This run uses the ASAP7 PDK with modified .lib files. The gates' delay, capacitance and power values were changed, so the results differ from those of the original ASAP7. The other PDK files (.lef, .gds, wire RC) are unchanged.

**config.mk**
```make
export PLATFORM = asap7
export DESIGN_NAME = dtgen_xloop_xcontrol_xu20_xu5
export DESIGN_NICKNAME = d
export VERILOG_FILES = /design/src/rtl/dtgen_xloop_xcontrol_xu20_xu5.sv
export SDC_FILE = /design/constraint.sdc
export NUM_CORES = 1
export LEC_CHECK = 0
export BUFFER_PORTS_ARGS = -buffer_cell BUFx2_ASAP7_75t_R
export CORE_MARGIN = 1.5
export CORE_UTILIZATION = 45
export CORNER = TC
export CTS_CLUSTER_DIAMETER = 30
export DETAILED_ROUTE_END_ITERATION = 8
export PLACE_DENSITY_LB_ADDON = 0.1
export SETUP_SLACK_MARGIN = 5.0
export SLEW_MARGIN = 20
export SYNTH_ARGS = -nofsm -noshare
export SYNTH_HDL_FRONTEND = slang
export SYNTH_SLANG_ARGS = --single-unit
export TC_NLDM_LIB_FILES = /design/modified/asap7sc7p5t_AO_RVT_TT_nldm_211120.lib /design/modified/asap7sc7p5t_INVBUF_RVT_TT_nldm_220122.lib /design/modified/asap7sc7p5t_OA_RVT_TT_nldm_211120.lib /design/modified/asap7sc7p5t_SIMPLE_RVT_TT_nldm_211120.lib /design/modified/asap7sc7p5t_SEQ_RVT_TT_nldm_220123.lib
```
**constraint.sdc**
```tcl
# times in ps, capacitances in fF
create_clock -name CELCLK -period 1000 [get_ports CELCLK]
set_input_delay 150 -clock CELCLK [delete_from_list [all_inputs] [get_ports CELCLK]]
set_output_delay 150 -clock CELCLK [all_outputs]
set_load 1 [all_outputs]
```
**src/rtl/dtgen_xloop_xcontrol_xu20_xu5.sv**
```systemverilog
// Dead-time / non-overlap gate generator: turns the PWM request into HS/LS gate
// commands with programmable dead time, HS minimum on-time, OCP abort and ZCD.
module dtgen_xloop_xcontrol_xu20_xu5 #(
    parameter int DT_W    = 6,
    parameter int MINON_W = 6,
    parameter int OCPC_W  = 8
) (
    input  logic               CELCLK,
    input  logic               CELRSTN,
    input  logic               CELV,
    input  logic               CELG,
    input  logic               SUB,
    input  logic               en_i,
    input  logic               pwm_i,
    input  logic [DT_W-1:0]    dt_lh_i,
    input  logic [DT_W-1:0]    dt_hl_i,
    input  logic [MINON_W-1:0] min_on_i,
    input  logic               ocp_i,
    input  logic               zcd_i,
    output logic               hs_o,
    output logic               ls_o,
    output logic               ocp_lock_o,
    output logic [OCPC_W-1:0]  ocp_cnt_o
);
    localparam int CNT_W = (DT_W > MINON_W) ? DT_W : MINON_W;

    typedef enum logic [2:0] {IDLE, DTLH, HS_ON, DTHL, LS_ON} state_t;

    state_t              state, state_nx;
    logic [CNT_W-1:0]    cnt, cnt_nx;
    logic                ocp_lock, ocp_lock_nx;
    logic [OCPC_W-1:0]   ocp_cnt, ocp_cnt_nx;
    logic                hs_q, ls_q;

    // Supply/substrate pins carry no logic.
    logic unused_pwr;
    assign unused_pwr = &{1'b0, CELV, CELG, SUB};

    always_ff @(posedge CELCLK) begin
        if (!CELRSTN) begin
            state    <= IDLE;
            cnt      <= '0;
            ocp_lock <= 1'b0;
            ocp_cnt  <= '0;
            hs_q     <= 1'b0;
            ls_q     <= 1'b0;
        end else begin
            state    <= state_nx;
            cnt      <= cnt_nx;
            ocp_lock <= ocp_lock_nx;
            ocp_cnt  <= ocp_cnt_nx;
            hs_q     <= (state_nx == HS_ON);
            ls_q     <= (state_nx == LS_ON);
        end
    end

    always_comb begin
        state_nx    = state;
        cnt_nx      = cnt;
        ocp_lock_nx = ocp_lock;
        ocp_cnt_nx  = ocp_cnt;

        // Lock release is independent of state and enable; it can never
        // coincide with an abort because an abort needs ocp_i=1.
        if (!pwm_i && !ocp_i)
            ocp_lock_nx = 1'b0;

        if (!en_i) begin
            state_nx = IDLE;
        end else begin
            unique case (state)
                IDLE: begin
                    if (pwm_i && !ocp_lock) begin
                        state_nx = DTLH;
                        cnt_nx   = CNT_W'(dt_lh_i);
                    end
                end
                DTLH: begin
                    if (ocp_i) begin
                        state_nx = IDLE;
                    end else if (cnt == '0) begin
                        state_nx = HS_ON;
                        cnt_nx   = CNT_W'(min_on_i);
                    end else begin
                        cnt_nx = cnt - CNT_W'(1);
                    end
                end
                HS_ON: begin
                    if (ocp_i) begin
                        state_nx    = DTHL;
                        cnt_nx      = CNT_W'(dt_hl_i);
                        ocp_lock_nx = 1'b1;
                        if (ocp_cnt != '1)
                            ocp_cnt_nx = ocp_cnt + OCPC_W'(1);
                    end else if (!pwm_i && cnt == '0) begin
                        state_nx = DTHL;
                        cnt_nx   = CNT_W'(dt_hl_i);
                    end else if (cnt != '0) begin
                        cnt_nx = cnt - CNT_W'(1);
                    end
                end
                DTHL: begin
                    if (cnt == '0)
                        state_nx = LS_ON;
                    else
                        cnt_nx = cnt - CNT_W'(1);
                end
                LS_ON: begin
                    // A new PWM request wins over diode emulation.
                    if (pwm_i && !ocp_lock) begin
                        state_nx = DTLH;
                        cnt_nx   = CNT_W'(dt_lh_i);
                    end else if (zcd_i) begin
                        state_nx = IDLE;
                    end
                end
                default: state_nx = IDLE;
            endcase
        end
    end

    assign hs_o       = hs_q;
    assign ls_o       = ls_q;
    assign ocp_lock_o = ocp_lock;
    assign ocp_cnt_o  = ocp_cnt;

endmodule

```
**asap7_excerpts/config.mk**
```make
# From asap7/config.mk (excerpt)
# The design's config.mk overrides what is set with ?=.
export DONT_USE_CELLS          = *x1p*_ASAP7* *xp*_ASAP7*
export DONT_USE_CELLS          += SDF* ICG*
export IO_PLACER_H             ?= M4
export IO_PLACER_V             ?= M5
export MIN_ROUTING_LAYER       ?= M2
export MIN_CLK_ROUTING_LAYER   ?= M4
export MAX_ROUTING_LAYER       ?= M7
```
**asap7_excerpts/tech.lef**
```lef
# From asap7/lef/asap7_tech_1x_201209.lef (excerpt)
LAYER M2
  TYPE ROUTING ;
  DIRECTION HORIZONTAL ;
  WIDTH 0.018 ;
  PITCH 0.045 0.036 ;
END M2
LAYER M3
  TYPE ROUTING ;
  DIRECTION VERTICAL ;
  PITCH 0.036 ;
  WIDTH 0.018 ;
END M3
LAYER M4
  TYPE ROUTING ;
  DIRECTION HORIZONTAL ;
  PITCH 0.048 ;
  WIDTH 0.024 ;
END M4
LAYER M5
  TYPE ROUTING ;
  DIRECTION VERTICAL ;
  PITCH 0.048 ;
  WIDTH 0.024 ;
END M5
LAYER M6
  TYPE ROUTING ;
  DIRECTION HORIZONTAL ;
  PITCH 0.064 ;
  WIDTH 0.032 ;
END M6
LAYER M7
  TYPE ROUTING ;
  DIRECTION VERTICAL ;
  PITCH 0.064 ;
  WIDTH 0.032 ;
  TYPE ROUTING ;
  DIRECTION VERTICAL ;
END M7
# From asap7/lef/asap7sc7p5t_28_R_1x_220121a.lef (excerpt)
SITE asap7sc7p5t
  CLASS CORE ;
  SIZE 0.054 BY 0.270 ;
END asap7sc7p5t
```
**asap7_excerpts/setRC.tcl**
```tcl
# From asap7/setRC.tcl (excerpt)
# Resistance in kohm and capacitance in fF, per um of wire. Final timing uses extracted values instead.
set_layer_rc -layer M2 -resistance 4.62311E-02 -capacitance 1.84542E-01
set_layer_rc -layer M3 -resistance 3.63251E-02 -capacitance 1.53955E-01
set_layer_rc -layer M4 -resistance 2.03083E-02 -capacitance 1.89434E-01
set_layer_rc -layer M5 -resistance 1.93005E-02 -capacitance 1.71593E-01
set_layer_rc -layer M6 -resistance 1.18619E-02 -capacitance 1.76146E-01
set_layer_rc -layer M7 -resistance 1.25311E-02 -capacitance 1.47030E-01
set_wire_rc -signal -resistance 3.23151E-02 -capacitance 1.73323E-01
set_wire_rc -clock -resistance 5.13971E-02 -capacitance 1.44549E-01
```
**asap7_excerpts/modified/cells.lib**
```liberty
/* Modified .lib (not the original ASAP7 values) */
/* An excerpt, not the whole library; the values are the modified ones that the flow read. It holds,
   for a selection of cell families, the type with the most total area after synthesis of the first
   run. Some cells of the worst setup path after layout of the first run are included. Delay tables
   are given for some arcs of that path, cut to the rows and columns near its slews and loads. Where
   several tables fit an arc's edges, the slowest sets its delay; tables that set no delay on this
   path are left out. The other tables are samples, cut to their first index points. All files have
   the units and conditions of the first. Everything else is left out. */
/* /design/modified/asap7sc7p5t_AO_RVT_TT_nldm_211120.lib (modified) */
library (asap7sc7p5t_AO_RVT_TT_nldm_211120) {
  delay_model : table_lookup;
  capacitive_load_unit (1,ff);
  leakage_power_unit : "1pW";
  time_unit : "1ps";
  voltage_unit : "1V";
  nom_voltage : 0.7;
  lu_table_template (delay_template_7x7_x1) {
    variable_1 : input_net_transition;
    variable_2 : total_output_net_capacitance;
  }
  power_lut_template (power_template_7x7_x1) {
    variable_1 : input_transition_time;
    variable_2 : total_output_net_capacitance;
  }
  cell (AO21x1_ASAP7_75t_R) {
    area : 0.08748;
    leakage_power () {
      value : 128.613;
    }
    pin (Y) {
      direction : output;
      function : "(A1 * A2) + (B)";
      internal_power () {
        related_pin : "B";
        when : "(!A1 * !A2)";
        rise_power (power_template_7x7_x1) {
          index_1 ("5, 10, 20");
          index_2 ("0.72, 1.44, 2.88");
          values ( \
            "0.104104, 0.10828, 0.111698", \
            "0.0998194, 0.103759, 0.107303", \
            "0.0956211, 0.0989415, 0.103414" \
          );
        }
      }
    }
    pin (A1) {
      direction : input;
      capacitance : 0.572706;
    }
    pin (A2) {
      direction : input;
      capacitance : 0.587121;
    }
    pin (B) {
      direction : input;
      capacitance : 0.587859;
    }
  }
  cell (AO221x1_ASAP7_75t_R) {
    area : 0.1458;
    pin (Y) {
      direction : output;
      function : "(A1 * A2) + (B1 * B2) + (C)";
      timing () {
        related_pin : "B1";
        timing_sense : positive_unate;
        timing_type : combinational;
        when : "(A1 * !A2 * B2 * !C)";
        cell_fall (delay_template_7x7_x1) {
          index_1 ("10, 20, 40, 80");
          index_2 ("0.72, 1.44, 2.88, 5.76");
          values ( \
            "34.3295, 38.6989, 45.9318, 58.4468", \
            "37.5801, 41.9447, 49.177, 61.7397", \
            "44.6449, 49.0773, 56.2466, 68.8568", \
            "54.3381, 58.8412, 66.4183, 79.2538" \
          );
        }
      }
    }
    pin (A1) {
      direction : input;
      capacitance : 0.486067;
    }
    pin (A2) {
      direction : input;
      capacitance : 0.450734;
    }
    pin (B1) {
      direction : input;
      capacitance : 0.533371;
    }
    pin (B2) {
      direction : input;
      capacitance : 0.499503;
    }
    pin (C) {
      direction : input;
      capacitance : 0.496108;
    }
  }
}
/* /design/modified/asap7sc7p5t_INVBUF_RVT_TT_nldm_220122.lib (modified) */
library (asap7sc7p5t_INVBUF_RVT_TT_nldm_211120) {
  lu_table_template (delay_template_7x7_x1) {
    variable_1 : input_net_transition;
    variable_2 : total_output_net_capacitance;
  }
  cell (BUFx3_ASAP7_75t_R) {
    area : 0.08748;
    leakage_power () {
      value : 249.656;
    }
    pin (Y) {
      direction : output;
      function : "A";
      timing () {
        related_pin : "A";
        timing_sense : positive_unate;
        timing_type : combinational;
        cell_rise (delay_template_7x7_x1) {
          index_1 ("5, 10, 20");
          index_2 ("1.44, 2.88, 5.76");
          values ( \
            "17.943, 20.7593, 25.6982", \
            "20.0164, 22.8186, 27.7545", \
            "23.8672, 26.6416, 31.5444" \
          );
        }
      }
    }
    pin (A) {
      direction : input;
      capacitance : 0.642182;
    }
  }
  cell (INVx1_ASAP7_75t_R) {
    area : 0.04374;
    leakage_power () {
      value : 80.8309;
    }
    pin (Y) {
      direction : output;
      function : "!A";
    }
    pin (A) {
      direction : input;
      capacitance : 0.452547;
    }
  }
  cell (INVx5_ASAP7_75t_R) {
    area : 0.10206;
    pin (Y) {
      direction : output;
      function : "!A";
      timing () {
        related_pin : "A";
        timing_sense : negative_unate;
        timing_type : combinational;
        cell_fall (delay_template_7x7_x1) {
          index_1 ("80, 160, 320");
          index_2 ("5.76, 11.52");
          values ( \
            "35.2556, 49.7627", \
            "46.3087, 66.0873", \
            "59.6163, 86.987" \
          );
        }
      }
    }
    pin (A) {
      direction : input;
      capacitance : 2.12247;
    }
  }
}
/* /design/modified/asap7sc7p5t_OA_RVT_TT_nldm_211120.lib (modified) */
library (asap7sc7p5t_OA_RVT_TT_nldm_211120) {
  lu_table_template (delay_template_7x7_x1) {
    variable_1 : input_net_transition;
    variable_2 : total_output_net_capacitance;
  }
  cell (OA211x2_ASAP7_75t_R) {
    area : 0.11664;
    pin (Y) {
      direction : output;
      function : "(A1 * B * C) + (A2 * B * C)";
      timing () {
        related_pin : "A1";
        timing_sense : positive_unate;
        timing_type : combinational;
        cell_rise (delay_template_7x7_x1) {
          index_1 ("40, 80, 160, 320");
          index_2 ("1.44, 2.88, 5.76");
          values ( \
            "51.4696, 57.3663, 67.1737", \
            "63.3784, 69.383, 79.2586", \
            "79.1288, 85.3051, 95.4084", \
            "98.4705, 105.404, 116.097" \
          );
        }
      }
      timing () {
        related_pin : "C";
        timing_sense : positive_unate;
        timing_type : combinational;
        when : "(A1 * A2 * B)";
        cell_fall (delay_template_7x7_x1) {
          index_1 ("40, 80, 160");
          index_2 ("1.44, 2.88");
          values ( \
            "70.6791, 76.4558", \
            "91.0096, 96.8804", \
            "122.829, 129.355" \
          );
        }
      }
    }
    pin (A1) {
      direction : input;
      capacitance : 0.327022;
    }
    pin (A2) {
      direction : input;
      capacitance : 0.346328;
    }
    pin (B) {
      direction : input;
      capacitance : 0.263854;
    }
    pin (C) {
      direction : input;
      capacitance : 0.270984;
    }
  }
  cell (OA21x2_ASAP7_75t_R) {
    area : 0.10206;
    leakage_power () {
      value : 215.165;
    }
    pin (Y) {
      direction : output;
      function : "(A1 * B) + (A2 * B)";
    }
    pin (A1) {
      direction : input;
      capacitance : 0.371638;
    }
    pin (A2) {
      direction : input;
      capacitance : 0.391877;
    }
    pin (B) {
      direction : input;
      capacitance : 0.383678;
    }
  }
  cell (OAI21x1_ASAP7_75t_R) {
    area : 0.11664;
    pin (Y) {
      direction : output;
      function : "(!A1 * !A2) + (!B)";
      timing () {
        related_pin : "A2";
        timing_sense : negative_unate;
        timing_type : combinational;
        cell_rise (delay_template_7x7_x1) {
          index_1 ("10, 20, 40, 80");
          index_2 ("2.88, 5.76, 11.52");
          values ( \
            "28.6601, 44.5418, 76.1914", \
            "32.4557, 48.3513, 79.9525", \
            "39.6298, 55.9406, 87.8034", \
            "50.4429, 69.7284, 103.085" \
          );
        }
      }
    }
    pin (A1) {
      direction : input;
      capacitance : 0.745308;
    }
    pin (A2) {
      direction : input;
      capacitance : 0.638173;
    }
    pin (B) {
      direction : input;
      capacitance : 0.837962;
    }
  }
}
/* /design/modified/asap7sc7p5t_SIMPLE_RVT_TT_nldm_211120.lib (modified) */
library (asap7sc7p5t_SIMPLE_RVT_TT_nldm_211120) {
  lu_table_template (delay_template_7x7_x1) {
    variable_1 : input_net_transition;
    variable_2 : total_output_net_capacitance;
  }
  power_lut_template (power_template_7x7_x1) {
    variable_1 : input_transition_time;
    variable_2 : total_output_net_capacitance;
  }
  cell (AND3x1_ASAP7_75t_R) {
    area : 0.08748;
    leakage_power () {
      value : 116.882;
    }
    pin (Y) {
      direction : output;
      function : "(A * B * C)";
      timing () {
        related_pin : "A";
        timing_sense : positive_unate;
        timing_type : combinational;
        cell_rise (delay_template_7x7_x1) {
          index_1 ("5, 10");
          index_2 ("0.72, 1.44");
          values ( \
            "25.6267, 30.0522", \
            "27.1428, 31.6236" \
          );
        }
      }
      internal_power () {
        related_pin : "C";
        rise_power (power_template_7x7_x1) {
          index_1 ("5, 10, 20");
          index_2 ("0.72, 1.44");
          values ( \
            "0.108649, 0.113389", \
            "0.105076, 0.109599", \
            "0.0998092, 0.103912" \
          );
        }
      }
    }
    pin (A) {
      direction : input;
      capacitance : 0.412828;
    }
    pin (B) {
      direction : input;
      capacitance : 0.387111;
    }
    pin (C) {
      direction : input;
      capacitance : 0.386603;
    }
  }
  cell (NAND2x1_ASAP7_75t_R) {
    area : 0.08748;
    leakage_power () {
      value : 132.291;
    }
    pin (Y) {
      direction : output;
      function : "(!A) + (!B)";
      timing () {
        related_pin : "A";
        timing_sense : negative_unate;
        timing_type : combinational;
        cell_rise (delay_template_7x7_x1) {
          index_1 ("5, 10, 20");
          index_2 ("0.72, 1.44, 2.88");
          values ( \
            "10.5846, 13.6081, 19.5053", \
            "12.3343, 15.4571, 21.3345", \
            "16.0657, 19.1296, 25.0799" \
          );
        }
      }
    }
    pin (A) {
      direction : input;
      capacitance : 1.00999;
    }
    pin (B) {
      direction : input;
      capacitance : 1.01014;
    }
  }
  cell (NOR3x1_ASAP7_75t_R) {
    area : 0.16038;
    leakage_power () {
      value : 138.655;
    }
    pin (Y) {
      direction : output;
      function : "(!A * !B * !C)";
      timing () {
        related_pin : "A";
        timing_sense : negative_unate;
        timing_type : combinational;
        cell_rise (delay_template_7x7_x1) {
          index_1 ("5, 10");
          index_2 ("0.72, 1.44, 2.88");
          values ( \
            "9.62152, 12.7587, 18.8524", \
            "11.0356, 14.2597, 20.3083" \
          );
        }
      }
    }
    pin (A) {
      direction : input;
      capacitance : 0.973722;
    }
    pin (B) {
      direction : input;
      capacitance : 0.945875;
    }
    pin (C) {
      direction : input;
      capacitance : 0.914048;
    }
  }
  cell (OR3x1_ASAP7_75t_R) {
    area : 0.08748;
    leakage_power () {
      value : 160.034;
    }
    pin (Y) {
      direction : output;
      function : "(A) + (B) + (C)";
      timing () {
        related_pin : "A";
        timing_sense : positive_unate;
        timing_type : combinational;
        cell_rise (delay_template_7x7_x1) {
          index_1 ("5, 10");
          index_2 ("0.72, 1.44, 2.88");
          values ( \
            "23.5493, 28.966, 39.2598", \
            "26.5153, 31.9218, 42.2318" \
          );
        }
      }
    }
    pin (A) {
      direction : input;
      capacitance : 0.526443;
    }
    pin (B) {
      direction : input;
      capacitance : 0.492225;
    }
    pin (C) {
      direction : input;
      capacitance : 0.49248;
    }
  }
  cell (XNOR2x2_ASAP7_75t_R) {
    area : 0.16038;
    leakage_power () {
      value : 350.075;
    }
    pin (Y) {
      direction : output;
      function : "(A * B) + (!A * !B)";
      timing () {
        related_pin : "A";
        timing_sense : positive_unate;
        timing_type : combinational;
        when : "B";
        cell_rise (delay_template_7x7_x1) {
          index_1 ("5, 10");
          index_2 ("1.44, 2.88");
          values ( \
            "32.6224, 38.1279", \
            "34.3424, 39.8472" \
          );
        }
      }
    }
    pin (A) {
      direction : input;
      capacitance : 0.768397;
    }
    pin (B) {
      direction : input;
      capacitance : 0.742875;
    }
  }
}
/* /design/modified/asap7sc7p5t_SEQ_RVT_TT_nldm_220123.lib (modified) */
library (asap7sc7p5t_SEQ_RVT_TT_nldm_220123) {
  lu_table_template (delay_template_7x7) {
    variable_1 : input_net_transition;
    variable_2 : total_output_net_capacitance;
  }
  power_lut_template (passive_power_template_7x1) {
    variable_1 : input_transition_time;
  }
  cell (DFFHQNx1_ASAP7_75t_R) {
    area : 0.2916;
    leakage_power () {
      value : 321.632;
    }
    pin (QN) {
      direction : output;
      function : "IQN";
      timing () {
        related_pin : "CLK";
        timing_sense : non_unate;
        timing_type : rising_edge;
        cell_rise (delay_template_7x7) {
          index_1 ("10, 20, 40");
          index_2 ("2.88, 5.76, 11.52, 23.04");
          values ( \
            "100.742, 122.563, 161.324, 236.186", \
            "106.086, 127.909, 166.67, 241.539", \
            "114.956, 136.773, 175.555, 250.398" \
          );
        }
      }
    }
    pin (CLK) {
      direction : input;
      capacitance : 0.43201;
      internal_power () {
        when : "(!D * !QN)";
        fall_power (passive_power_template_7x1) {
          index_1 ("5, 10");
          values ( \
            "0.430378, 0.427804" \
          );
        }
      }
    }
    pin (D) {
      direction : input;
      capacitance : 0.508528;
    }
    ff (IQN,IQNN) {
      clocked_on : "CLK";
      next_state : "!D";
    }
  }
}
```
The following results are with the modified .lib, not the original.
* After elaboration in Yosys (flattened, before gate mapping)
Cells that the tools add are included.
Word-level totals: logic and storage cells 54, register bits after elaboration 20, bits of input ports 27, output and inout port bits 11
Operators by class: muxes and demuxes 22, add/sub/neg operators 2, equality and inequality tests 11, reduce and logical (&&, ||, !) cells 13
Operators with widths (count):
- 6-bit 2-to-1 mux | 7
- 3-bit 2-to-1 mux | 9
- 6-bit one-hot mux with 4 select lines | 1
- 3-bit one-hot mux with 5 select lines | 1
- 3-bit by 2-bit == test with 1-bit output, second input constant | 3
- 8-bit by 1-bit adder with 8-bit output, second input constant | 1
- 8-bit inequality test, second input constant | 1
- 3-bit == test, second input constant | 2
- 6-bit logical NOT | 1
- 6-bit AND reduction | 1
- 6-bit nonzero test | 1
- 6-bit by 1-bit subtractor with 6-bit output, second input constant | 1
- 1-bit 2-to-1 mux | 4
- 2-bit inequality test, second input constant | 2
- 4-bit inequality test, second input constant | 1
- 4-bit AND reduction | 1
- 4-bit nonzero test | 1
- 3-bit by 1-bit == test with 1-bit output, second input constant | 1
- 1-bit logical AND | 3
- 1-bit logical NOT | 3
- 3-bit logical NOT | 1
- 2-bit by 1-bit inequality test with 1-bit output, second input constant | 1
- 2-bit OR reduction | 1

* Depth between registers and ports, before layout
Gate-level depths: netlist of the first run.
depth in word-level cells 7, depth in mapped cells 9, depth with buffers taken out 6

* Least setup slack after synthesis of the first run
Ideal clock, no wire load.
kind input-to-reg, start input port pwm_i, end register cnt[0], setup time 25.7 ps, arrival 397.2 ps, slack 577.2 ps, buffers on the path 1, required time 974.3 ps, stages on the path 6, path through INVx1 > OR5x1 > OA21x2 > OAI21x1 > OA211x2 > BUFx3
Between the ends: word-level cells in the longest chain between the ends 5, elaborated cells between the ends (all ways) 9, those cells by class 2 x eq/ne; 3 x mux; 4 x reduce/logical
Ends and longest elaborated chain:
- from (decl) | RTL line 14 | input logic pwm_i,
- 1-bit logical NOT | RTL line 95 | end else if (!pwm_i && cnt == '0) begin
- 1-bit logical AND | RTL line 95
- 6-bit 2-to-1 mux | RTL line 95
- 6-bit 2-to-1 mux | RTL line 89 | if (ocp_i) begin
- 6-bit one-hot mux with 4 select lines | RTL line 71 | unique case (state)
- to (signal assigned) | RTL line 49 | cnt <= cnt_nx;
- to (decl) | RTL line 30 | logic [CNT_W-1:0] cnt, cnt_nx;
Parallel ways exist; a longest one is shown, timed or not. A chain may end at the register's enable or synchronous reset.

* Final worst setup path of the first run
start register state[0], end register cnt[3]
Between the ends: word-level cells in the longest chain between the ends 4, elaborated cells between the ends (all ways) 13, those cells by class 8 x eq/ne; 1 x mux; 4 x reduce/logical
Ends and longest elaborated chain:
- from (decl) | RTL line 29 | state_t state, state_nx;
- from (signal assigned) | RTL line 48 | state <= state_nx;
- 3-bit == test or 3-bit logical NOT (tied branches) | RTL line 71
- 2-bit OR reduction (no source line)
- 2-bit by 1-bit inequality test with 1-bit output (no source line) or 4-bit nonzero test (tied branches)
- 6-bit AND reduction (no source line)
Parallel ways exist; a longest one is shown, timed or not.

* The excerpt's cells in the synthesized netlist of the first run
Instances and area:
- DFFHQNx1 | count 19, area of all instances 5.540 sq um
- AND3x1 | count 16, area of all instances 1.400 sq um
- AO21x1 | count 13, area of all instances 1.137 sq um
- OA21x2 | count 11, area of all instances 1.123 sq um
- XNOR2x2 | count 6, area of all instances 0.962 sq um
- OA211x2 | count 8, area of all instances 0.933 sq um
- NAND2x1 | count 10, area of all instances 0.875 sq um
- INVx1 | count 14, area of all instances 0.612 sq um
- BUFx3 | count 6, area of all instances 0.525 sq um
- OR3x1 | count 4, area of all instances 0.350 sq um
- NOR3x1 | count 2, area of all instances 0.321 sq um
- AO221x1 | count 2, area of all instances 0.292 sq um
- OAI21x1 | count 2, area of all instances 0.233 sq um
- INVx5 | count 1, area of all instances 0.102 sq um
- types not in the excerpt (22) | count 55, area of all instances 5.934 sq um
- total | count 169, area of all instances 20.339 sq um

* Worst setup path after layout of the first run, arc by arc
With extracted wires. A load is pins plus wire; the timer also models wire resistance, so a delay can differ from the table's value at that load.
Start of the path: kind reg-to-reg, clock arrival at the launching flip-flop 54.8 ps
Arcs:
- DFFHQNx1 | timing arc CLK->QN, edge in and out rise->rise, wire delay to the input 0.0 ps, slew at the input 38.4 ps, load capacitance 9.64 fF, cell delay 161.3 ps, arrival at the output 216.1 ps
- INVx5 | timing arc A->Y, edge in and out rise->fall, wire delay to the input 1.7 ps, slew at the input 159.9 ps, load capacitance 7.85 fF, cell delay 52.9 ps, arrival at the output 270.7 ps
- OA211x2 | timing arc C->Y, edge in and out fall->fall, wire delay to the input 1.4 ps, slew at the input 70.1 ps, load capacitance 0.58 fF, cell delay 82.5 ps, arrival at the output 354.6 ps
- AO221x1 | timing arc B1->Y, edge in and out fall->fall, wire delay to the input 0.0 ps, slew at the input 22.7 ps, load capacitance 2.12 fF, cell delay 46.2 ps, arrival at the output 400.9 ps
- OAI21x1 | timing arc A2->Y, edge in and out fall->rise, wire delay to the input 0.1 ps, slew at the input 26.9 ps, load capacitance 8.50 fF, cell delay 64.8 ps, arrival at the output 465.8 ps
- OA211x2 | timing arc A1->Y, edge in and out rise->rise, wire delay to the input 2.7 ps, slew at the input 118.6 ps, load capacitance 0.81 fF, cell delay 68.3 ps, arrival at the output 536.8 ps
End of the path: arrival 536.9 ps, required time 1035.1 ps, slack 498.2 ps

The following results are with the modified .lib, not the original.
==> results of run 1 <==
metal layers:
layer	part of all wire, %	track usage (%)	vias to the layer above
M4	7.7	2.221	19
M3	46	10.38	79
M6	0	0	0
M7	0	0	-
M5	4.1	1.735	0
M2	42	12.78	858
M1	-	-	635
through the flow:
| step | setup slack [ps] | cells | hold slack [ps] | util (%) |
|---|---|---|---|---|
| after CTS | 502.3 | 239 | 96.90 | 53.09 |
| final | 498.2 | 239 | 96.44 | 53.09 |
| after detailed placement | 509.7 | 235 | 98.39 | 52.42 |
| after floorplan | 577.2 | 169 | 92.84 | - |
| after global placement | 509.1 | 235 | 97.51 | 52.42 |
| after global routing | 476.8 | 239 | 99.42 | 53.09 |
cell usage after synthesis (6+ instances only):
library cell and number:
AND2x2 8, AND3x1 16, AO21x1 13, BUFx2 7, BUFx3 6, DFFHQNx1 19, INVx1 14, NAND2x1 10
OA211x2 8, OA21x2 11, XNOR2x2 6
cell families (layout without fill, tap and decap cells):
group           after synthesis  in the layout  synth area share [%]
compound gates               46             46                 25.73
simple gates                 60             60                 29.32
buf+inv                      38             60                 12.97
flops                        19             19                 27.24
xor+xnor                      6              6                 4.731
cell type report:
type | instances | area, sq um
fillers | 252 | 20.35
multi-input cells | 112 | 12.16
flip-flops and latches | 19 | 5.540
repair buffers | 34 | 2.479
well taps | 48 | 1.400
inverters | 22 | 1.166
clock buffers | 3 | 0.2187
clock inverters | 1 | 0.07290
power breakdown:
| group | switching (W) | internal [W] |
|---|---|---|
| clock | 0.00000718 | 0.00000282 |
| sequential | 0.00000102 | 0.0000174 |
| combinational | 0.00000550 | 0.00000704 |
| total | 0.0000137 | 0.0000273 |
worst min path at each step:
stage,from,endpoint
floorplan,ocp_cnt_o[6],ocp_cnt_o[6]
global placement,ocp_cnt_o[6],ocp_cnt_o[6]
detailed placement,ocp_cnt_o[6],ocp_cnt_o[6]
CTS,ocp_cnt_o[6],ocp_cnt_o[6]
global route,en_i,state[0]
finish,ocp_cnt_o[6],ocp_cnt_o[6]
critical path, cell delays in order (launching register included):
cell	delay (ps)
DFFHQNx1	161
INVx5	53
OA211x2	82
AO221x1	46
OAI21x1	65
OA211x2	68
state kept, by name, indices dropped and copies added, names as in the netlist:
register    cells
cnt             6
ls_o            1
hs_o            1
ocp_lock_o      1
state           2
ocp_cnt_o       8
==> metrics, run 1 <==
crit share post-route=50.18%; clock-pin slew on the worst setup and hold paths=38 ps; CTS root buffer=BUFx2; H-tree levels=1; number of CTS-inserted buffers=3; Worst Max-Slew Pin Slew=159.9 ps; PostCTS Resize Cnt=0; post-route design area=23.04 sq um; syn_nets=196; largest net degree at the start of global routing=19; max-cap violation count=0; hold depth=1; Area Overhead vs Synth=13.26%; final setup fails=0; first-pass GRT wire length=~700 um; Worst-Skew Late Latency=about 56 ps; endpoint class of the critical path=flip-flop; Reg2Reg Setup Slack=between 400 and 500 ps; layout cell share with drive strength beyond 1=47.12%; Seq/Total Area, Yosys=27.24%; post-synth cell types=36; worst r2r src=state[0]; WL/cell=1.849 um; Longest Clk Path Bufs=2; slew margin rel.=50.02%; ANT nets after route=0; vias in the first global route=1,464; hpwl dp=about 340 um; DR WL M4=34 um; RSZ-0062 raised after global routing=no; crit start category=flip-flop; DRC viols=0; FF+latch count, synth=19; drt first pass iters=3; Max Slew Vio Count=0; gr ovfl total=0; commonest non-fill, non-tap cell in the layout=BUFx2; Starting Density=between 40% and 50%; Worst Reg2Reg Path Length in Cells=5; Critical Path Fanout Max=13; leakage=27.01 nW; total power=0.00004099 W; Synth Instances=~170; hold bufs inserted after CTS=0; reg2reg end=cnt[3]; final hold vios=0; total wire length=442 um; hold crit path type=flip-flop to flip-flop; Worst EP required=1035 ps; Port Buffers=34; Async SR Flop Fraction=0%; Die Width=9.722 um; Ant. Diodes=0; Vias=1,591; M2 wire length=185 um; routability cong.=0.4884; ys flop type=DFFHQNx1; P per Cell Area=1779 nW/um^2; core area=43.39 sq um; crit path DAT=537 ps; # rows=24; clk sinks=19; VDD IR max=around 460 uV; Mapped Area=roughly 20 sq um; Synth top area share=27.24%; outcome=finished, final reports clean; post-CTS setup buffer count=0; Layout Skew=between 4 and 5 ps; Die Ht=9.722 um; CTS tree=built; Final nets=219; biggest area consumer among synthesized cells=DFFHQNx1; WS Path Type=flip-flop to flip-flop; critical path endpoint=cnt[3]; Fmax=1993 MHz; syn_area_per_cell=0.1203 sq um; setup TNS=0 ps; synth warn=1; most frequent cells in the layout=37 x BUFx2, 19 x DFFHQNx1, 16 x AND3x1; Worst Setup SP=state[0]; vias per cell=6.657; GRT Total Usage=5.590%; ranking of synthesized cells by area=DFFHQNx1 27%, AND3x1 6.9%, AO21x1 5.6%, OA21x2 5.5%, XNOR2x2 4.7%; Placed Area=22.74 sq um; M3 wire len=approximately 200 um; Die ar.=about 95 sq um; drt first-iter violations=52; I/O pin cnt=38; minimum clock period=about 500 ps
Note: power is estimated with default switching activity, not from simulation.
==> inputs of run 2 (changes only) <==
==> constraint.sdc (replaced) <==
# times in ps, capacitances in fF
create_clock -name CELCLK -period 490 [get_ports CELCLK]
set_input_delay 73.5 -clock CELCLK [delete_from_list [all_inputs] [get_ports CELCLK]]
set_output_delay 73.5 -clock CELCLK [all_outputs]
set_load 1 [all_outputs]
The following results are with the modified .lib, not the original.
==> run 2 against run 1 <==
Combinational power increased by 110%. Routed wire length decreased by 3.8%. Die area unchanged. Final area increased by 1.9%. Critical path depth increased by 1. Non-clock buffer count increased by 5. Maximum frequency increased by 15%. Sequential share of layout area decreased by 0.45 points. Core utilization increased by 1.0 points. Power increased by 110%. Critical endpoint is now cnt[0].
==> metrics, run 2 (same netlist as run 1, synthesis figures left out) <==
CTS tree=built (unchanged); Die Ht=9.722 um (unchanged); drt first pass iters=2 (was 3); crit share post-route=88.98% (was 50.18%); WHS=25.29 ps (was 96.44 ps); final hold vios=0 (unchanged); # rows=24 (unchanged); crit path DAT=471 ps (was 537 ps); Fmax=2294 MHz (was 1993 MHz); gr ovfl total=0 (unchanged); worst r2r src=cnt[2] (was state[0]); slew margin rel.=65.60% (was 50.02%); most frequent cells in the layout=37 x BUFx2, 19 x DFFHQNx1, 16 x AND3x1 (unchanged); Worst Max-Slew Pin Slew=110.1 ps (was 159.9 ps); Starting Density=46.87% (unchanged); Fill cells=245 (was 252); Longest Clk Path Bufs=2 (unchanged); reg2reg end=cnt[0] (was cnt[3]); DRC viols=0 (unchanged); Layout Skew=3.998 ps (was 4.749 ps); Worst Setup SP=cnt[2] (was state[0]); outcome=finished, final reports clean (unchanged); Worst Hold End=ls_o (was ocp_cnt_o[6]); Ant. Diodes=0 (unchanged); Worst Min Path Start=en_i (was ocp_cnt_o[6]); leakage=28.10 nW (was 27.01 nW); Port Buffers=34 (unchanged); H-tree levels=1 (unchanged); number of CTS-inserted buffers=3 (unchanged); clock-pin slew on the worst setup and hold paths=40 ps (was 38 ps); PostCTS Resize Cnt=0 (unchanged); crit start category=flip-flop (unchanged); ANT nets after route=0 (unchanged); Area Overhead vs Synth=15.41% (was 13.26%); Final nets=224 (was 219); hold bufs inserted after CTS=0 (unchanged); post-CTS setup buffer count=0 (unchanged); Cells after DPL=240 (was 235); RSZ-0062 raised after global routing=no (unchanged); WS Path Type=flip-flop to flip-flop (unchanged); max-cap violation count=0 (unchanged); WL/cell=1.742 um (was 1.849 um); endpoint class of the critical path=flip-flop (unchanged); I/O pin cnt=38 (unchanged); Die ar.=94.52 sq um (unchanged); vias per cell=6.619 (was 6.657); largest net degree at the start of global routing=19 (unchanged); Die Width=9.722 um (unchanged); P per Cell Area=3589 nW/um^2 (was 1779 nW/um^2); Worst Reg2Reg Path Length in Cells=6 (was 5); Reg2Reg Setup Slack=54 ps (was 498 ps); Worst-Skew Late Latency=55 ps (was 56 ps); Cell Count, Final, Fillers Out=244 (was 239); routability cong.=0.4855 (was 0.4884); vias in the first global route=1,520 (was 1,464); GRT Total Usage=5.559% (was 5.590%); final setup fails=0 (unchanged); hold depth=2 (was 1); Critical Path Fanout Max=10 (was 13); setup TNS=0 ps (unchanged); max reg flops=8 (unchanged); total wire length=425 um (was 442 um); clk sinks=19 (unchanged); first-pass GRT wire length=698 um (was 699 um); commonest non-fill, non-tap cell in the layout=BUFx2 (unchanged); Worst EP required=525 ps (was 1035 ps); Max Slew Vio Count=0 (unchanged); Vias=1,615 (was 1,591); CTS root buffer=BUFx2 (unchanged); minimum clock period=436.0 ps (was 501.8 ps); core area=43.39 sq um (unchanged); hold crit path type=input pin to flip-flop (was flip-flop to flip-flop); VDD IR max=804.0 uV (was 457.4 uV); drt first-iter violations=39 (was 52); layout cell share with drive strength beyond 1=48.47% (was 47.12%); hpwl dp=344 um (was 337.9 um)
==> run 2: cell type report <==
type	count	area, sq um	share of cell area, %
clock buffer	3	0.2187	0.9317
sequential	19	5.540	23.60
clock inverter	1	0.07290	0.3106
timing repair buffer	39	2.916	12.42
inverter	22	1.166	4.969
multi-input combinational	112	12.16	51.80
tap	48	1.400	5.963
==> run 2: worst max path at each step <==
stage | end | slack [ps] | cells after the start
floorplan | cnt[0] | 76 | 8
global placement | cnt[2] | 63 | 6
detailed placement | cnt[1] | 59 | 6
CTS | cnt[0] | 54 | 6
global route | cnt[0] | 39 | 6
finish | cnt[0] | 54 | 6
==> run 2: worst max-delay path, cell delays in order (launching register included) <==
cell and delay [ps]:
DFFHQNx1 119, AND4x1 84, AO31x2 52, AO221x1 48, OAI21x1 48, NAND2x1 22
OA211x2 41
==> run 2: through the flow <==
stage	cell area, sq um	power (W)	util (%)	setup WS [ps]
after floorplan	20.34	0.00006173	-	75.66
after global placement	23.18	0.00006493	53.43	62.60
after detailed placement	23.18	0.00006507	53.43	58.98
after CTS	23.47	0.00008482	54.10	54.02
after global routing	23.47	0.00008746	54.10	39.39
final	23.47	0.00008425	54.10	54.01
==> run 2: power breakdown <==
group / switching [W] / total (W) / internal (W)
clock: 0.0000148 / 0.0000206 / 0.00000576
sequential: 0.00000115 / 0.0000366 / 0.0000355
combinational: 0.0000122 / 0.0000270 / 0.0000148
total: 0.0000282 / 0.0000842 / 0.0000560
==> run 2: layer usage <==
metal  wire, um  global-route usage (%)  vias to the layer above  part of all wire [%]
M1            -                       -                      645                     -
M2          175                   12.46                      843                    41
M3          180                   9.740                       99                    42
M4           42                   2.179                       26                   9.9
M5           26                   2.820                        2                   6.1
M6            0                       0                        0                     0
M7            0                       0                        -                     0
==> inputs of run 3 (changes only) <==
--- a/config.mk
+++ b/config.mk
@@ -7,11 +7,11 @@
 export LEC_CHECK = 0
 export BUFFER_PORTS_ARGS = -buffer_cell BUFx2_ASAP7_75t_R
 export CORE_MARGIN = 1.5
-export CORE_UTILIZATION = 45
+export CORE_UTILIZATION = 30
 export CORNER = TC
 export CTS_CLUSTER_DIAMETER = 30
 export DETAILED_ROUTE_END_ITERATION = 8
-export PLACE_DENSITY_LB_ADDON = 0.1
+export PLACE_DENSITY = 0.5
 export SETUP_SLACK_MARGIN = 5.0
 export SLEW_MARGIN = 20
 export SYNTH_ARGS = -nofsm -noshare
The following results are with the modified .lib, not the original.
==> run 3 against run 2 <==
Register-to-register slack improved by 6 ps. Combinational power barely moved. Clock skew rose by 0.97 ps. Critical endpoint is now cnt[1]. Via count down 0.37%. Power up 1.9%. Sequential power barely moved. Sequential share of layout area fell by 0.38 points. Count of clock-buffer cells in the layout unchanged. Worst hold slack lost 0.36 ps. Routed wire length is 7.8% higher. Critical path depth stayed put.
==> metrics, run 3 (same netlist as run 1, synthesis figures left out) <==
GRT Total Usage=4.467% (was 5.559%); Internal=0.00005669 W (was 0.00005604 W); minimum clock period=429.9 ps (was 436.0 ps); Max Slew Vio Count=0 (unchanged); Fill cells=374 (was 245); H-tree levels=1 (unchanged); hpwl dp=351.2 um (was 344 um); Die Ht=11.23 um (was 9.722 um); crit path DAT=468 ps (was 471 ps); I/O pin cnt=38 (unchanged); multi-input logic area=12.16 sq um (unchanged); total wire length=458 um (was 425 um); CTS root buffer=BUFx2 (unchanged); ANT nets after route=0 (unchanged); routability cong.=0.5070 (was 0.4855); final setup fails=0 (unchanged); vias per cell=6.285 (was 6.619); Port Buffers=34 (unchanged); endpoint class of the critical path=flip-flop (unchanged); part of the power in the clock network=25.2% (was 24.4%); setup TNS=0 ps (unchanged); P per Cell Area=3599 nW/um^2 (was 3589 nW/um^2); hold bufs inserted after CTS=0 (unchanged); sw frac=33.94% (was 33.45%); Ant. Diodes=0 (unchanged); sequential share of power=43.0% (was 43.5%); outcome=finished, final reports clean (unchanged); gr ovfl total=0 (unchanged); drt first-iter violations=55 (was 39); DRC viols=0 (unchanged); combinational power share=31.8% (was 32.1%); Worst-Skew Late Latency=56 ps (was 55 ps); Vias=1,609 (was 1,615); CTS tree=built (unchanged); vias in the first global route=1,525 (was 1,520); largest net degree at the start of global routing=19 (unchanged); Layout Skew=4.964 ps (was 3.998 ps); max reg flops=8 (unchanged); Area Overhead vs Synth=17.28% (was 15.41%); layout cell share with drive strength beyond 1=48.47% (unchanged); clock-pin slew on the worst setup and hold paths=43 ps (was 40 ps); max-cap violation count=0 (unchanged); first-pass GRT wire length=715 um (was 698 um); RSZ-0062 raised after global routing=no (unchanged); drt first pass iters=2 (unchanged); Storage cell area=5.540 sq um (unchanged); PostCTS Resize Cnt=0 (unchanged); hold crit path type=input pin to flip-flop (unchanged); WHS=24.93 ps (was 25.29 ps); WL/cell=1.789 um (was 1.742 um); slew margin rel.=63.47% (was 65.60%); crit start category=flip-flop (unchanged); commonest non-fill, non-tap cell in the layout=BUFx2 (unchanged); number of CTS-inserted buffers=3 (unchanged); leakage=28.12 nW (was 28.10 nW); final hold vios=0 (unchanged); total power=0.00008585 W (was 0.00008425 W); Worst Max-Slew Pin Slew=116.9 ps (was 110.1 ps); Fmax=2326 MHz (was 2294 MHz); VDD IR max=854.0 uV (was 804.0 uV); Starting Density=30.59% (was 46.87%); Die ar.=126.2 sq um (was 94.52 sq um); core area=66.48 sq um (was 43.39 sq um); # rows=30 (was 24); Critical Path Fanout Max=10 (unchanged); Die Width=11.23 um (was 9.722 um); Worst EP required=528 ps (was 525 ps); Psw=0.00002914 W (was 0.00002818 W); most frequent cells in the layout=37 x BUFx2, 19 x DFFHQNx1, 16 x AND3x1 (unchanged); WS Path Type=flip-flop to flip-flop (unchanged); crit share post-route=87.73% (was 88.98%); Final nets=224 (unchanged); post-CTS setup buffer count=0 (unchanged); Longest Clk Path Bufs=2 (unchanged); clk sinks=19 (unchanged)
==> run 3: cell types whose count changed in the layout (fill, tap and decap cells not counted) <==
cell | previous run | this run
INVx3 | 2 | 1
INVx5 | 1 | 2
==> run 3: area by class of cell <==
type / instances / area share (%)
Inverter: 22 / 4.890
Sequential cell: 19 / 23.23
Clock buffer: 3 / 0.9169
Timing Repair Buffer: 39 / 12.22
Multi-Input combinational cell: 112 / 50.98
Clock inverter: 1 / 0.4279
Tap cell: 60 / 7.335
==> run 3: final timing paths <==
path | slack (ps) | end | start | cells past startpoint
setup / recovery | 60 | cnt[1] | cnt[1] | 6
hold / removal | 25 | state[0] | en_i | 2
setup reg to reg | 60 | cnt[1] | cnt[1] | 6
hold reg to reg | 96 | ocp_cnt_o[6] | ocp_cnt_o[6] | 1
==> run 3: metrics by stage <==
step,area [sq um],setup slack (ps),cells,util (%)
after floorplan,20.34,75.66,169,-
after global placement,23.53,63.55,252,35.39
after detailed placement,23.53,64.35,252,35.39
after CTS,23.85,60.10,256,35.88
after global routing,23.85,44.68,256,35.88
final,23.85,60.11,256,35.88
==> run 3: power groups by stage <==
stage,sequential (W),combinational [W],clock (W)
global placement,0.0000385,0.0000273,0
floorplan,0.0000385,0.0000233,0
global route,0.0000370,0.0000288,0.0000238
finish,0.0000369,0.0000273,0.0000216
CTS,0.0000369,0.0000274,0.0000222
detailed placement,0.0000385,0.0000273,0
==> run 3: worst max-delay path: stages, from the launching register on <==
cell and delay, ps:
DFFHQNx1 125, AND4x1 73, AO31x2 47, AO221x1 49
OAI21x1 52, NAND2x1 22, OA211x2 42
==> run 3: metal layers <==
metal  track usage, %  wire (um)  share of wire (%)  up-vias
M1                  -          -                  -      645
M2              10.41        201                 44      867
M3              8.235        202                 44       75
M4              1.734         34                7.4       22
M5              1.461         19                4.1        0
M6                  0          0                  0        0
M7                  0          0                  0        -
